<file path="src/rtl/bus_seq_pkg.sv">
// Shared definitions for the bus sequencer: opcode values, bus-source bit
// positions on the shared 32-bit bus, the sequencer state enum and small
// opcode-classification helpers used by the output decode.
package bus_seq_pkg;

    localparam int SRC_W = 25;

    // Opcodes recognised by the datapath
    localparam logic [4:0] OP_ADD  = 5'd0;
    localparam logic [4:0] OP_SUB  = 5'd1;
    localparam logic [4:0] OP_AND  = 5'd2;
    localparam logic [4:0] OP_OR   = 5'd3;
    localparam logic [4:0] OP_SHR  = 5'd4;
    localparam logic [4:0] OP_SHRA = 5'd5;
    localparam logic [4:0] OP_SHL  = 5'd6;
    localparam logic [4:0] OP_ROR  = 5'd7;
    localparam logic [4:0] OP_ROL  = 5'd8;
    localparam logic [4:0] OP_ADDI = 5'd9;
    localparam logic [4:0] OP_MUL  = 5'd15;
    localparam logic [4:0] OP_DIV  = 5'd16;
    localparam logic [4:0] OP_NEG  = 5'd17;
    localparam logic [4:0] OP_NOT  = 5'd18;

    // Bus-source bit positions; R0..R15 occupy bits 0..15
    localparam logic [4:0] SRC_R0     = 5'd0;
    localparam logic [4:0] SRC_HI     = 5'd16;
    localparam logic [4:0] SRC_LO     = 5'd17;
    localparam logic [4:0] SRC_ZHIGH  = 5'd18;
    localparam logic [4:0] SRC_ZLOW   = 5'd19;
    localparam logic [4:0] SRC_PC     = 5'd20;
    localparam logic [4:0] SRC_MDR    = 5'd21;
    localparam logic [4:0] SRC_INPORT = 5'd22;
    localparam logic [4:0] SRC_CSIGN  = 5'd23;

    // Indices at or above this limit never select a bus source
    localparam int SRC_LIMIT = 24;

    typedef enum logic [3:0] {
        IDLE, T0, T1, T2, T3, T4, T5, T6, DONE
    } seqState_e;

    function automatic logic isLegalOp(input logic [4:0] op);
        return (op <= OP_ADDI) || (op == OP_MUL) || (op == OP_DIV) ||
               (op == OP_NEG) || (op == OP_NOT);
    endfunction

    // mul/div produce a 64-bit result split across LO and HI
    function automatic logic isWideOp(input logic [4:0] op);
        return (op == OP_MUL) || (op == OP_DIV);
    endfunction

    // neg/not take their only operand from rb in the ALU step
    function automatic logic isUnaryOp(input logic [4:0] op);
        return (op == OP_NEG) || (op == OP_NOT);
    endfunction

endpackage

</file>
<file path="src/rtl/bus_sequencer_src_onehot.sv">
// Converts a 5-bit source index into a one-hot select vector of OUT_W bits.
// Ports:
//   index  - source number to select
//   enable - when low, the output is all zero
//   oneHot - one-hot select; indices >= 24 (or >= OUT_W) give all zero
module src_onehot
#(
    parameter int OUT_W = 25
)
(
    input  logic [4:0]       index,
    input  logic             enable,
    output logic [OUT_W-1:0] oneHot
);
    import bus_seq_pkg::*;

    // Bit positions at or above SRC_LIMIT are never driven, which keeps the
    // reserved bus-source bit permanently low.
    always_comb begin
        oneHot = '0;
        for (int i = 0; i < OUT_W; i++) begin
            oneHot[i] = enable && (i < SRC_LIMIT) && (index == 5'(i));
        end
    end

endmodule

</file>
<file path="src/rtl/bus_sequencer.sv">
// Multi-cycle control sequencer for the shared 32-bit datapath bus. Steps
// each instruction through fetch (T0-T2) and execute (T3-T6), driving one
// bus source, the register load enables and the ALU operation per cycle.
// Ports:
//   clock, clear_n      - rising-edge clock, async active-low reset
//   start               - begin an instruction (sampled only in IDLE)
//   ir                  - instruction register: op[31:27] ra[26:23] rb[22:19] rc[18:15]
//   mem_ready           - memory read data valid (ends the T1 wait)
//   rout                - one-hot bus source select
//   rin                 - general register load enables
//   pc_in..lo_in        - special register load enables
//   inc_pc, read        - ALU PC+1 request, memory read request
//   alu_op              - ALU operation (opcode during T4)
//   busy, done, err     - not-idle, completion pulse, sticky illegal opcode
module bus_sequencer
#(
    parameter int SRC_W = 25
)
(
    input  logic             clock,
    input  logic             clear_n,
    input  logic             start,
    input  logic [31:0]      ir,
    input  logic             mem_ready,
    output logic [SRC_W-1:0] rout,
    output logic [15:0]      rin,
    output logic             pc_in,
    output logic             ir_in,
    output logic             mar_in,
    output logic             mdr_in,
    output logic             y_in,
    output logic             z_in,
    output logic             hi_in,
    output logic             lo_in,
    output logic             inc_pc,
    output logic             read,
    output logic [4:0]       alu_op,
    output logic             busy,
    output logic             done,
    output logic             err
);
    import bus_seq_pkg::*;

    seqState_e  state;
    seqState_e  nextState;
    logic [4:0] opcode;
    logic [3:0] ra;
    logic [3:0] rb;
    logic [3:0] rc;
    logic [4:0] srcIdx;
    logic       srcEn;
    logic [4:0] rinIdx;
    logic       rinEn;
    logic       errSet;
    logic       unusedIrBits;

    assign opcode       = ir[31:27];
    assign ra           = ir[26:23];
    assign rb           = ir[22:19];
    assign rc           = ir[18:15];
    assign unusedIrBits = ^ir[14:0];

    // State register; reset abandons any instruction in flight at once.
    always_ff @(posedge clock or negedge clear_n) begin
        if (!clear_n) begin
            state <= IDLE;
        end else begin
            state <= nextState;
        end
    end

    // Sticky illegal-opcode flag, cleared by the next accepted start.
    always_ff @(posedge clock or negedge clear_n) begin
        if (!clear_n) begin
            err <= 1'b0;
        end else if (state == IDLE && start) begin
            err <= 1'b0;
        end else if (errSet) begin
            err <= 1'b1;
        end
    end

    // Next-state and Moore output decode. The bus source and the general
    // register target are produced as indices and expanded to one-hot below.
    always_comb begin
        nextState = state;
        srcEn     = 1'b0;
        srcIdx    = SRC_R0;
        rinEn     = 1'b0;
        rinIdx    = 5'd0;
        errSet    = 1'b0;
        pc_in     = 1'b0;
        ir_in     = 1'b0;
        mar_in    = 1'b0;
        mdr_in    = 1'b0;
        y_in      = 1'b0;
        z_in      = 1'b0;
        hi_in     = 1'b0;
        lo_in     = 1'b0;
        inc_pc    = 1'b0;
        read      = 1'b0;
        alu_op    = 5'd0;
        done      = 1'b0;
        busy      = (state != IDLE);
        case (state)
            IDLE: begin
                if (start) nextState = T0;
            end
            T0: begin
                srcEn     = 1'b1;
                srcIdx    = SRC_PC;
                mar_in    = 1'b1;
                inc_pc    = 1'b1;
                z_in      = 1'b1;
                nextState = T1;
            end
            T1: begin
                // PC reload from ZLow repeats harmlessly while memory waits
                srcEn  = 1'b1;
                srcIdx = SRC_ZLOW;
                pc_in  = 1'b1;
                read   = 1'b1;
                mdr_in = 1'b1;
                if (mem_ready) nextState = T2;
            end
            T2: begin
                srcEn     = 1'b1;
                srcIdx    = SRC_MDR;
                ir_in     = 1'b1;
                nextState = T3;
            end
            T3: begin
                if (!isLegalOp(opcode)) begin
                    errSet    = 1'b1;
                    nextState = IDLE;
                end else begin
                    srcEn     = 1'b1;
                    srcIdx    = {1'b0, rb};
                    y_in      = 1'b1;
                    nextState = T4;
                end
            end
            T4: begin
                srcEn  = 1'b1;
                z_in   = 1'b1;
                alu_op = opcode;
                if (opcode == OP_ADDI) begin
                    srcIdx = SRC_CSIGN;
                end else if (isUnaryOp(opcode)) begin
                    srcIdx = {1'b0, rb};
                end else begin
                    srcIdx = {1'b0, rc};
                end
                nextState = T5;
            end
            T5: begin
                srcEn  = 1'b1;
                srcIdx = SRC_ZLOW;
                if (isWideOp(opcode)) begin
                    lo_in     = 1'b1;
                    nextState = T6;
                end else begin
                    rinEn     = 1'b1;
                    rinIdx    = {1'b0, ra};
                    nextState = DONE;
                end
            end
            T6: begin
                srcEn     = 1'b1;
                srcIdx    = SRC_ZHIGH;
                hi_in     = 1'b1;
                nextState = DONE;
            end
            DONE: begin
                done      = 1'b1;
                nextState = IDLE;
            end
            default: begin
                nextState = IDLE;
            end
        endcase
    end

    src_onehot #(.OUT_W(SRC_W)) uRoutDecode (
        .index  (srcIdx),
        .enable (srcEn),
        .oneHot (rout)
    );

    src_onehot #(.OUT_W(16)) uRinDecode (
        .index  (rinIdx),
        .enable (rinEn),
        .oneHot (rin)
    );

endmodule

</file>
<file path="config.mk">
export PLATFORM = asap7
export DESIGN_NAME = bus_sequencer
export DESIGN_NICKNAME = d
export VERILOG_FILES = /design/src/rtl/bus_seq_pkg.sv /design/src/rtl/bus_sequencer_src_onehot.sv /design/src/rtl/bus_sequencer.sv
export SDC_FILE = /design/constraint.sdc
export NUM_CORES = 1
export LEC_CHECK = 0
export ABC_AREA = 1
export BUFFER_PORTS_ARGS = -buffer_cell BUFx4_ASAP7_75t_R
export CORE_MARGIN = 1.5
export CORE_UTILIZATION = 40
export CORNER = BC
export CTS_CLUSTER_SIZE = 40
export DETAILED_ROUTE_END_ITERATION = 8
export PLACE_DENSITY_LB_ADDON = 0.25
export SLEW_MARGIN = 10
export SYNTH_ARGS = -nofsm -noshare
export SYNTH_HDL_FRONTEND = slang
export SYNTH_SLANG_ARGS = --single-unit
</file>
<file path="constraint.sdc">
# times in ps, capacitances in fF
create_clock -name clock -period 390 [get_ports clock]
set_input_delay 19.5 -clock clock [delete_from_list [all_inputs] [get_ports clock]]
set_output_delay 19.5 -clock clock [all_outputs]
set_load 1 [all_outputs]
</file>
Yosys cells after proc, flatten, opt, wreduce, memory -nomap -nowiden
Index checks and enable logic that the tools add are counted.
Storage, ports and cells
  register bits: 5
  output and inout bits: 59
  logic and storage cells: 141
Cells by class
  magnitude comparators: 1
  equality and inequality tests: 53
  muxes and demuxes: 29
  reduce and logical (&&, ||, !) cells: 56
Operators with widths (number)
  == test 5 bit (second input constant): 11
  == test 5 x 4 -> 1 bit (second input constant): 10
  logical AND 1 bit: 41
  == test 4 bit (second input constant): 9
  == test 4 x 3 -> 1 bit (second input constant): 8
  case mux 4 bit (8 select lines): 1
  case mux 5 bit (6 select lines): 1
  two-way mux 4 bit: 7
  == test 5 x 3 -> 1 bit (second input constant): 4
  == test 4 x 2 -> 1 bit (second input constant): 4
  two-way mux 1 bit: 16
  == test 5 x 2 -> 1 bit (second input constant): 2
  zero test 5 bit: 2
  two-way mux 5 bit: 2
  == test 4 x 1 -> 1 bit (second input constant): 2
  logical OR 1 bit: 6
  OR reduction 6 bit: 1
  == test 5 x 1 -> 1 bit (second input constant): 1
  <= comparator 5 x 4 -> 1 bit (second input constant): 1
  zero test 4 bit: 1
  != test 2 bit (second input constant): 2
  nonzero test 4 bit: 1
  OR reduction 2 bit: 2
  two-way mux 3 bit: 1
  3 further kinds: 3

Longest topological paths before layout
Gate-level depths: netlist (run 1).
  word-level depth: 9
  mapped depth: 12
  gate-level depth less buffers: 11

Hierarchy
Synthesis (run 1) repeated with hierarchy kept, for this count alone.
Unflattened totals
  cell total of the unflattened synthesis: 197
  area, all modules: 22.876 um^2
Modules (own cells, without submodules)
  bus_sequencer: instances 1, cells an instance 114, area an instance 12.408 um^2, seq. area each 1.895 um^2
  src_onehot (uRoutDecode): instances 1, cells an instance 49, area an instance 6.022 um^2, seq. area each 0.000 um^2
  src_onehot (uRinDecode): instances 1, cells an instance 34, area an instance 4.447 um^2, seq. area each 0.000 um^2

Worst setup path after synthesis (run 1)
OpenSTA, ideal clock, no wires.
  kind: reg2out
  start point: reg state[0]
  end point: out rout[15]
  data arrival time: 209.9 ps
  slack: 160.6 ps
  stages on the path, launching flop included: 12
  buffers on the path: 2
  cell sequence: DFFASRHQNx1 BUFx4f INVx3 NAND2x2 NOR2x1 BUFx2 OAI21x1 NOR2x1 NOR2x1 OAI21x1 NAND3x1 NOR2x1
On the way
  longest elaborated chain between the ends: 5
  elaborated cells on any way between the ends: 13
  classes of those cells: eq/ne: 8; mux: 2; reduce/logical: 3
Ends and longest elaborated chain
  start: declaration: line bus_sequencer.sv:44  | seqState_e state;
  start signal: assignment: line bus_sequencer.sv:68  | state <= nextState;
  == test 4 x 3 -> 1 bit or == test 4 x 2 -> 1 bit (tied branches): line bus_sequencer.sv:105  | case (state)
  OR reduction 2 bit (no line)
  case mux 5 bit (6 select lines): line bus_sequencer.sv:105
  == test 5 x 4 -> 1 bit: line bus_sequencer_src_onehot.sv:22  | oneHot[i] = enable && (i < SRC_LIMIT) && (index == 5'(i));
  logical AND 1 bit *: line bus_sequencer_src_onehot.sv:22
  end: declaration: line bus_sequencer.sv:25  | output logic [SRC_W-1:0] rout,
Mark *: on every way between the ends. The rest lies on a longest branch, timed or not.

Worst setup path after layout (run 1)
  start point: reg state[0]
  end point: out rout[7]
On the way
  longest elaborated chain between the ends: 5
  elaborated cells on any way between the ends: 13
  classes of those cells: eq/ne: 8; mux: 2; reduce/logical: 3
Ends and longest elaborated chain (line)
  == test 4 x 3 -> 1 bit or == test 4 x 2 -> 1 bit (tied branches): bus_sequencer.sv:105
  OR reduction 2 bit (no line)
  case mux 5 bit (6 select lines): bus_sequencer.sv:105
  == test 5 x 3 -> 1 bit: bus_sequencer_src_onehot.sv:22
  logical AND 1 bit *: bus_sequencer_src_onehot.sv:22
Marked as above.

==> summary.txt, run 1 <==
Finish
  • Multi-input gate area: 14.9 µm²
  • Layout area overhead: 42.7%
  • Reg area: 1.90 µm²
  • Post-route insts no fill: 319
  • Ant. Diodes: 0
  • Ratio of cells with drive above 1 in the final layout: 0.405
  • Final core occ: 0.599
  • Most common cell after layout, fill and taps aside: BUFx4
  • Most frequent cells in the layout: BUFx4 (75), NOR2x1 (48), INVx1 (27)
  • Fillers: 302
  • # nets final: 306

Die
  • Die width: 10.0 µm
  • I/O Pins: 95
  • Die height: 10.0 µm
  • Initial Utilization: 0.420
  • Core area: 47.0 µm²
  • Row cnt: 25
  • Full die area: 101 µm²

Synth
  • Distinct cells, synth: 29
  • Post-Syn Instances: 198
  • Synth warn: 1
  • Sequential area share after synthesis: 0.0960
  • Synth Register Bits: 5
  • Syn Area/Cell: 0.0997 µm²
  • Post-Syn Area: 19.7 µm²

Min path
  • Tightest Hold Check Type: primary input to asynchronous set/reset pin

STA
  • Setup TNS: 0 ps
  • Fin. max-slew vios: 0
  • FMAX: 2.95 GHz
  • Final Setup Violations: 0
  • Fin crit period: 339 ps
  • Unrepaired setup endpoints after global routing: no
  • Tcrit/Tclk final: 0.869
  • Clock skew: 1.17 ps
  • Actual slew at the worst max-slew pin: 86.0 ps
  • Relative slew slack: 0.731
  • Fin. Hold Viols: 0

Clock tree
  • Clock insertion delay at the later pin of the skew report: 26 ps
  • Root buf cell: BUFx2
  • CTS resizes: 0
  • Hold-fix buffers, CTS: 1
  • Reg clk slew, reported paths: 9 ps
  • Clk buf depth: 2
  • Htree depth: 1
  • CTS tree: done
  • Cts bufs inserted: 3
  • Post-CTS Setup Bufs: 0
  • Clock sinks: 5

Detailed routing
  • Routed wl M3: 215 µm
  • Total wire length: 459 µm
  • DR WL/cell: 1.44 µm
  • DR vias: 1749
  • Antenna viol nets, final: 0
  • DR DRC count: 0
  • Iteration-0 DRC Markers: 16
  • M4 wire len: 50 µm
  • DR pass1 iterations: 2
  • Routed M2 length: 160 µm
  • Drt via density: 5.48

GRT
  • Largest net degree at the start of global routing: 14
  • First-pass GRT wire length: 757 µm
  • Vias in the first global route: 1715
  • Gr usage total: 0.0574
  • Grt ovf: 0

Power
  • Sw Ratio: 0.533
  • VDD IR max: 2.39 mV
  • Comb power frac: 0.828
  • Switching power: 0.000200 W
  • Leak: 17.6 nW
  • Sequential share of power: 0.117
  • Internal Power: 0.000175 W
  • PD cells: 13300 mW/mm²
  • Clock power share: 0.056
  • Power consumption: 0.000374 W

Worst setup path
  • Setup crit end kind: primary output
  • Crit path max fanout: 13
  • Max incr delay on CP: 68 ps
  • Slowest CP cell: DFFASRHQNx1
  • Worst Path Required: 371 ps
  • Worst reg2reg path depth: 6
  • CP Cell Sequence: INVx3 -> NAND2x2 -> NOR2x1 -> INVx2 -> NOR2x2 -> NOR2x2 -> INVx1 -> NOR2x1 -> OAI21x1 -> NAND3x1 -> NOR2x1 -> BUFx4
  • Setup CP Type: flip-flop to primary output
  • Critical Path AT: 319 ps
  • Worst Setup Start Kind: flip-flop
  • Most common cell on crit path: NOR2x1

Place
  • Post-DP HPWL: 431 µm
  • Placed cells: 314
  • Port Buffers: 75
  • RePlAce Congestion: 0.509

Flow run
  • Max-cap violations: 0

Run status
  • Status: complete, no violations
## cell families after synthesis
| kind of cell | share of synthesized area |
|---|---|
| and+or+nand+nor | 0.569 |
| buffers and inverters | 0.143 |
| AOI/OAI and AO/OA | 0.179 |
| DFF | 0.0960 |
| other | 0.00443 |
| xor gates and xnor gates | 0.00886 |
## worst max-delay path, delay by kind of cell, from the launching register on
family	cells	cell delay, ps
DFF	1	68
buffers and inverters	4	67
AOI/OAI and AO/OA	1	18
and+or+nand+nor	7	135
## cells in the mapped netlist (all sizes together)
master / n / area share
NOR2: 51 / 0.23
XOR2: 1 / 0.0089
OR4: 1 / 0.0052
BUF: 16 / 0.069
DFFASRHQN: 5 / 0.096
OA22: 1 / 0.0074
OAI21: 10 / 0.059
OR5: 1 / 0.0059
INV: 31 / 0.074
TIEHI: 1 / 0.0022
AND3: 4 / 0.018
AND2: 13 / 0.058
TIELO: 1 / 0.0022
AO32: 1 / 0.0059
AND5: 1 / 0.0059
AOI211: 1 / 0.0089
OR3: 1 / 0.0044
NOR3: 6 / 0.049
AOI21: 12 / 0.071
AO21: 6 / 0.027
NAND2: 30 / 0.16
NAND3: 4 / 0.032
## power groups by stage
stage / Combinational (W) / Clock [W] / Sequential (W)
6_report: 0.000310 / 0.0000209 / 0.0000436
3_5_place_dp: 0.000313 / 0 / 0.0000439
4_1_cts: 0.000314 / 0.0000213 / 0.0000437
5_1_grt: 0.000326 / 0.0000223 / 0.0000445
2_1_floorplan: 0.000250 / 0 / 0.0000320
3_3_place_gp: 0.000312 / 0 / 0.0000439
## layout make-up
class,instances,share of cell area
well taps,50,0.0518
repair buffers,76,0.274
multi-input cells,144,0.531
inverters,31,0.0518
clock buffers,4,0.0104
tie cells,9,0.0140
flip-flops and latches,5,0.0673
## routing by layer
| metal | vias up | track usage | share of wire |
|---|---|---|---|
| M3 | 108 | 0.118 | 0.47 |
| M6 | 0 | 0 | 0 |
| M7 | - | 0 | 0 |
| M2 | 862 | 0.110 | 0.35 |
| M1 | 734 | - | - |
| M4 | 45 | 0.0260 | 0.11 |
| M5 | 0 | 0.0248 | 0.072 |
## final timing paths
| check | startpoint | end | slack, ps |
|---|---|---|---|
| hold reg to reg | err | err | 51 |
| setup reg to reg | state[0] | state[0] | 202 |
| max in group asynchronous | clear_n | state[1] | 377 |
| setup / recovery | state[0] | rout[7] | 51 |
| hold / removal | clear_n | state[3] | 2 |
| min in group clock | start | err | 20 |
## state kept, by name (all words and copies together) (netlist names)
signal and cells:
state 4, err 1
## metrics by stage
step,setup slack (ps),hold WS [ps],instance area [µm²]
2_1_floorplan,161,2.60,20.0
3_3_place_gp,79.5,19.3,27.8
3_5_place_dp,78.8,19.7,27.8
4_1_cts,50.1,1.28,28.2
5_1_grt,36.5,0.975,28.2
6_report,51.3,1.76,28.2
(Power assumes the default switching activity.)
==> inputs of run 2 (changes only) <==
- CTS_CLUSTER_SIZE: 40 -> unset
- SYNTH_HIERARCHICAL: unset -> 1
- SYNTH_MINIMUM_KEEP_SIZE: unset -> 0
==> run 2 against run 1 <==
  * Count of clock-buffer cells in the layout did not move
  * Global-route usage about the same
  * Die area up 11%
  * Largest power group unchanged
  * Register-to-register slack better by 22 ps
  * Clock power rose by 3%
  * Critical endpoint unchanged
  * Highest routed layer unchanged
  * Utilization decreased by 1.6 points
  * First-iteration DRC count decreased by 25%
==> summary.txt, run 2 <==
Die
  • Die width: 10.6 µm (+5.4%)
  • Full die area: 112 µm² (+11%)
  • I/O Pins: 95 (unchanged)
  • Die height: 10.6 µm (+5.4%)
  • Initial Utilization: 0.418 (-0.00178)
  • Core area: 54.7 µm² (+16%)
  • Row cnt: 27 (+8.0%)

GRT
  • Largest net degree at the start of global routing: 13 (-1)
  • First-pass GRT wire length: 843 µm (+11%)
  • Vias in the first global route: 1769 (+3.1%)
  • Gr usage total: 0.0573 (-0.000153)
  • Grt ovf: 0 (unchanged)

Clock tree
  • Hold-fix buffers, CTS: 1 (unchanged)
  • Post-CTS Setup Bufs: 0 (unchanged)
  • CTS tree: done
  • CTS resizes: 0 (unchanged)
  • Root buf cell: BUFx2
  • Clk buf depth: 2 (unchanged)
  • Reg clk slew, reported paths: 9 ps (about the same)
  • Clock insertion delay at the later pin of the skew report: 26 ps (about the same)
  • Clock sinks: 5 (unchanged)
  • Htree depth: 1 (unchanged)
  • Cts bufs inserted: 3 (unchanged)

Place
  • Port Buffers: 78 (+4.0%)
  • Cell Area, Placed: 31.6 µm² (+13%)
  • Placed cells: 325 (+3.5%)
  • RePlAce Congestion: 0.526 (+3.3%)
  • Post-DP HPWL: 457 µm (+6.2%)

Worst setup path
  • Setup CP Type: flip-flop to primary output
  • Setup crit end kind: primary output
  • Critical Path AT: 286 ps (-33 ps)
  • CP startpoint: state[3]
  • Worst r2r src: state[3]
  • Crit path max fanout: 7 (-6)
  • Worst Path Required: 371 ps (about the same)
  • Worst Setup Start Kind: flip-flop

STA
  • Unrepaired setup endpoints after global routing: no
  • Fin. Hold Viols: 0 (unchanged)
  • Clock skew: 0.973 ps (-0.194 ps)
  • Fin. max-slew vios: 0 (unchanged)
  • Fin crit period: 305 ps (-33.5 ps)
  • Hold WS: 1.43 ps (-0.329 ps)
  • Actual slew at the worst max-slew pin: 68.6 ps (-17.5 ps)
  • Relative slew slack: 0.786 (+0.0546)
  • Tcrit/Tclk final: 0.783 (-0.0858)
  • Setup TNS: 0 ps (unchanged)
  • FMAX: 3.28 GHz (+11%)
  • Final Setup Violations: 0 (unchanged)

Finish
  • Most frequent cells in the layout: BUFx4 (78), NOR3x1 (26), NOR2x1 (22)
  • Post-route insts no fill: 330 (+3.4%)
  • Post-route cell area: 31.9 µm² (+13%)
  • Max reg flops: 4 (unchanged)
  • Most flops, register: state
  • Layout area overhead: 39.5%
  • # nets final: 313 (+2.3%)
  • Ratio of cells with drive above 1 in the final layout: 0.525 (+0.120)
  • Largest regs: state: 4 flops, err: 1 flops
  • Most common cell after layout, fill and taps aside: BUFx4
  • Ant. Diodes: 0 (unchanged)

Detailed routing
  • Iteration-0 DRC Markers: 12 (-4)
  • DR DRC count: 0 (unchanged)
  • DR WL/cell: 1.54 µm (+6.8%)
  • DR pass1 iterations: 2 (unchanged)
  • DR vias: 1850 (+5.8%)
  • Antenna viol nets, final: 0 (unchanged)
  • Total wire length: 507 µm (+10%)
  • Drt via density: 5.61 (+2.2%)

Run status
  • Status: complete, no violations

Synth
  • Synth Register Bits: 5 (unchanged)
  • Synth warn: 34 (+33)
  • Post-Syn Area: 22.9 µm² (+16%)
  • Post-Syn Instances: 197 (-0.51%)
  • Synth area leaders: NOR3x1 (18%), NAND2x2 (11%), NOR2x1 (8.4%)
  • Count leader, synth: NOR3x1
  • Syn Area/Cell: 0.116 µm² (+16%)
  • Post-synth top flop: DFFASRHQNx1
  • Commonest cells post-synth: NOR3x1 (26), NOR2x1 (22), AND3x1 (18)
  • Yosys top cell area share: 0.182 (-0.0304)
  • Distinct cells, synth: 32 (+10%)
  • Sequential area share after synthesis: 0.0829 (-0.0132)
  • Async SR Flop Fraction: 1.00 (unchanged)
  • Synth area leader: NOR3x1

Flow run
  • Max-cap violations: 0 (unchanged)

Power
  • VDD IR max: 4.40 mV (+84%)
  • Power consumption: 0.000481 W (+29%)
  • PD cells: 15100 mW/mm² (+13%)
  • Leak: 20.3 nW (+15%)

Min path
  • Tightest Hold Check Type: primary input to asynchronous set/reset pin
==> run 2: cell count changes in the layout (fill, tap and decap cells not counted), moves of 6 or more <==
| cell | delta |
|---|---|
| NOR2x1 | -26 |
| NOR3x1 | +20 |
| AND3x1 | +14 |
| INVx1 | -11 |
| INVx2 | +9 |
| NAND2x2 | +9 |
| NAND2x1 | -8 |
| INVx3 | +6 |
==> run 2: layout make-up <==
class                   count  area (µm²)
clock buffers               4       0.292
tie cells                   8       0.350
flip-flops and latches      5        1.90
inverters                  34        1.85
fillers                   308        22.8
repair buffers             79        8.03
multi-input cells         146        17.9
well taps                  54        1.57
==> run 2: per-stage QoR <==
step                utilization  worst slack (ps)
detailed placement        0.577               115
finish                    0.583              84.7
global route              0.583              71.6
floorplan                     -               155
CTS                       0.583              85.3
global placement          0.577               117
==> run 2: worst paths after layout <==
kind / depth (start not counted) / end / slack (ps)
setup / recovery: 10 / rout[7] / 85
setup reg to reg: 6 / state[0] / 224
hold reg to reg: 1 / err / 40
max in group asynchronous: 2 / state[2] / 377
hold / removal: 2 / state[3] / 1
min in group clock: 3 / err / 21
==> run 2: per-layer routing <==
| metal | global-route usage | share of wire | wire length, µm | up-vias |
|---|---|---|---|---|
| M1 | - | - | - | 768 |
| M2 | 0.130 | 0.39 | 200 | 934 |
| M3 | 0.108 | 0.46 | 234 | 106 |
| M4 | 0.0200 | 0.093 | 47 | 42 |
| M5 | 0.0195 | 0.047 | 24 | 0 |
| M6 | 0 | 0 | 0 | 0 |
| M7 | 0 | 0 | 0 | - |
==> run 2: critical path: stages, from the launching register on <==
cell and delay, ps:
DFFASRHQNx1 58, INVx2 13, NOR2x1 19, AND3x4 28, INVx1 16, AOI211x1 12, NOR2x1 13, OAI21x1 25
NAND2x2 31, NOR3x1 19, BUFx4 22
==> run 2: logic make-up after synthesis <==
kind of cell,synth area share
AO/OA/AOI/OAI,0.115
AND/OR/NAND/NOR,0.661
other,0.00574
buffers and inverters,0.128
flip-flops,0.0829
XOR/XNOR,0.00765
==> run 2: power breakdown <==
group	total [W]	internal, W	switching (W)	leakage [nW]
Clock	0.0000216	0.0000134	0.00000813	0.174
Sequential	0.0000413	0.0000284	0.0000129	0.546
Combinational	0.000418	0.000160	0.000258	19.5
Total	0.000481	0.000202	0.000279	20.3
==> inputs of run 3 (changes only) <==
- clock period: 390 -> 300 ps (I/O delays scaled with it)
==> run 3 against run 2 <==
  * First-iteration DRC count grew to 2.6 times the previous value
  * Worst setup slack lost 70 ps
  * Largest power group unchanged
  * Critical path depth is the same
==> summary.txt, run 3 (same netlist as run 2, synthesis figures left out) <==
Run status
  • Status: complete, no violations

Worst setup path
  • Worst r2r src: state[0]
  • Worst Setup Start Kind: flip-flop
  • Setup CP Type: flip-flop to primary output
  • Worst reg2reg path depth: 6 (unchanged)
  • CP Cell Sequence: INVx2 -> NOR2x1 -> AND3x4 -> INVx1 -> AOI211x1 -> NOR2x1 -> OAI21x1 -> NAND2x2 -> NOR3x1 -> BUFx4
  • Most common cell on crit path: NOR2x1
  • Crit path max fanout: 6 (-1)
  • Max incr delay on CP: 49 ps (-9 ps)
  • Reg2reg setup slack: 137 ps (-87 ps)
  • Critical Path AT: 270 ps (-15 ps)
  • CP top delay family: simple AND/OR/NAND/NOR gates
  • Worst Path Required: 285 ps (-86 ps)
  • Crit Reg-Reg Endpoint: state[0]
  • WP buf/inv: 3 (unchanged)
  • Setup crit end kind: primary output
  • Slowest CP cell: DFFASRHQNx1

Detailed routing
  • Top layer reached by signal wires: M5
  • Iteration-0 DRC Markers: 31 (+19)
  • Total wire length: 516 µm (+1.8%)
  • Antenna viol nets, final: 0 (unchanged)
  • DR pass1 iterations: 2 (unchanged)
  • Routed M2 length: 193 µm (-3.5%)
  • DR vias: 1862 (+0.65%)
  • DR DRC count: 0 (unchanged)
  • Drt via density: 5.56 (-0.85%)
  • DR WL/cell: 1.54 µm (+0.26%)
  • M4 wire len: 58 µm (+23%)
  • Routed wl M3: 237 µm (+1.3%)

Finish
  • Ant. Diodes: 0 (unchanged)
  • Layout area overhead: 41.4%
  • Most frequent cells in the layout: BUFx4 (78), NOR3x1 (26), NOR2x1 (22)
  • Most common cell after layout, fill and taps aside: BUFx4
  • Largest regs: state: 4 flops, err: 1 flops
  • Max reg flops: 4 (unchanged)
  • Most flops, register: state
  • Ratio of cells with drive above 1 in the final layout: 0.534 (+0.00845)
  • # nets final: 318 (+1.6%)

GRT
  • First-pass GRT wire length: 849 µm (+0.71%)
  • Largest net degree at the start of global routing: 13 (unchanged)
  • Vias in the first global route: 1773 (+0.23%)
  • Grt ovf: 0 (unchanged)
  • Gr usage total: 0.0576 (+0.000325)

Clock tree
  • Reg clk slew, reported paths: 9 ps (about the same)
  • Clock sinks: 5 (unchanged)
  • Clk buf depth: 2 (unchanged)
  • Htree depth: 1 (unchanged)
  • Cts bufs inserted: 3 (unchanged)
  • Clock insertion delay at the later pin of the skew report: 26 ps (about the same)
  • Root buf cell: BUFx2
  • CTS resizes: 0 (unchanged)
  • CTS tree: done

Die
  • Die width: 10.6 µm (unchanged)
  • I/O Pins: 95 (unchanged)
  • Initial Utilization: 0.418 (unchanged)
  • Core area: 54.7 µm² (unchanged)
  • Row cnt: 27 (unchanged)
  • Die height: 10.6 µm (unchanged)
  • Full die area: 112 µm² (unchanged)

STA
  • Fin. Hold Viols: 0 (unchanged)
  • Setup TNS: 0 ps (unchanged)
  • Final Setup Violations: 0 (unchanged)
  • Fin. max-slew vios: 0 (unchanged)
  • Tcrit/Tclk final: 0.951
  • FMAX: 3.50 GHz
  • Relative slew slack: 0.780 (-0.00610)
  • Fin crit period: 285 ps
  • Clock skew: 1.15 ps (+0.173 ps)
  • Unrepaired setup endpoints after global routing: no
  • Actual slew at the worst max-slew pin: 70.5 ps (+1.95 ps)

Power
  • Leak: 20.8 nW (+2.5%)
  • PD cells: 19700 mW/mm² (+30%)
  • Power consumption: 0.000635 W (+32%)
  • VDD IR max: 4.81 mV (+9.5%)

Place
  • RePlAce Congestion: 0.530 (+0.68%)
  • Post-DP HPWL: 467 µm (+2.1%)
  • Port Buffers: 78 (unchanged)

Min path
  • Tightest Hold Check Type: primary input to asynchronous set/reset pin

Flow run
  • Max-cap violations: 0 (unchanged)
==> run 3: cell types whose count changed in the layout (fill, tap and decap cells not counted) <==
cell,previous run,this run
BUFx2,5,6
BUFx3,0,4
==> run 3: how the worst max path moves through the flow <==
stage / start / endpoint / slack (ps) / cells after the start
floorplan: state[3] / rout[11] / 69 / 9
global placement: state[3] / rout[7] / 31 / 10
detailed placement: state[3] / rout[11] / 31 / 10
CTS: state[3] / rout[11] / 2 / 10
global route: state[3] / rout[11] / 2 / 10
finish: state[3] / rout[6] / 15 / 10
==> run 3: cell type report <==
| cell class | instances | area, µm² |
|---|---|---|
| fill | 321 | 22.4 |
| multi-input combinational | 146 | 17.9 |
| timing repair buffer | 84 | 8.46 |
| sequential | 5 | 1.90 |
| inverter | 34 | 1.85 |
| tap | 54 | 1.57 |
| tie | 8 | 0.350 |
| clock buffer | 4 | 0.292 |
==> run 3: timing repair <==
item | in CTS | in global routing
hold buffers | 2 | 0
endpoints found under the setup margin | 0 | 16
endpoints found under the hold margin | 5 | 0
setup buffers | 0 | 3
==> run 3: per-stage QoR <==
| step | setup WS, ps | hold slack [ps] | std cells | util | cell area, µm² |
|---|---|---|---|---|---|
| floorplan | 69.3 | -1.90 | 202 | - | 23.1 |
| global placement | 31.4 | 15.1 | 326 | 0.578 | 31.6 |
| detailed placement | 31.3 | 15.3 | 326 | 0.578 | 31.6 |
| CTS | 2.26 | 10.8 | 332 | 0.586 | 32.1 |
| global route | 2.08 | 10.3 | 335 | 0.591 | 32.3 |
| finish | 14.6 | 10.4 | 335 | 0.591 | 32.3 |
==> run 3: routing by layer <==
layer,global-route usage,up-vias
M7,0,-
M6,0,0
M5,0.0176,0
M4,0.0247,40
M3,0.108,121
M2,0.129,923
M1,-,778
==> run 3: tightest hold or removal path, stage by stage <==
cell and delay, ps:
BUFx2 10, BUFx4 16, BUFx2 17
==> run 3: power by group <==
part / internal (W) / switching, W
clock network: 0.0000174 / 0.0000103
logic: 0.000217 / 0.000340
registers: 0.0000369 / 0.0000141
total: 0.000271 / 0.000364
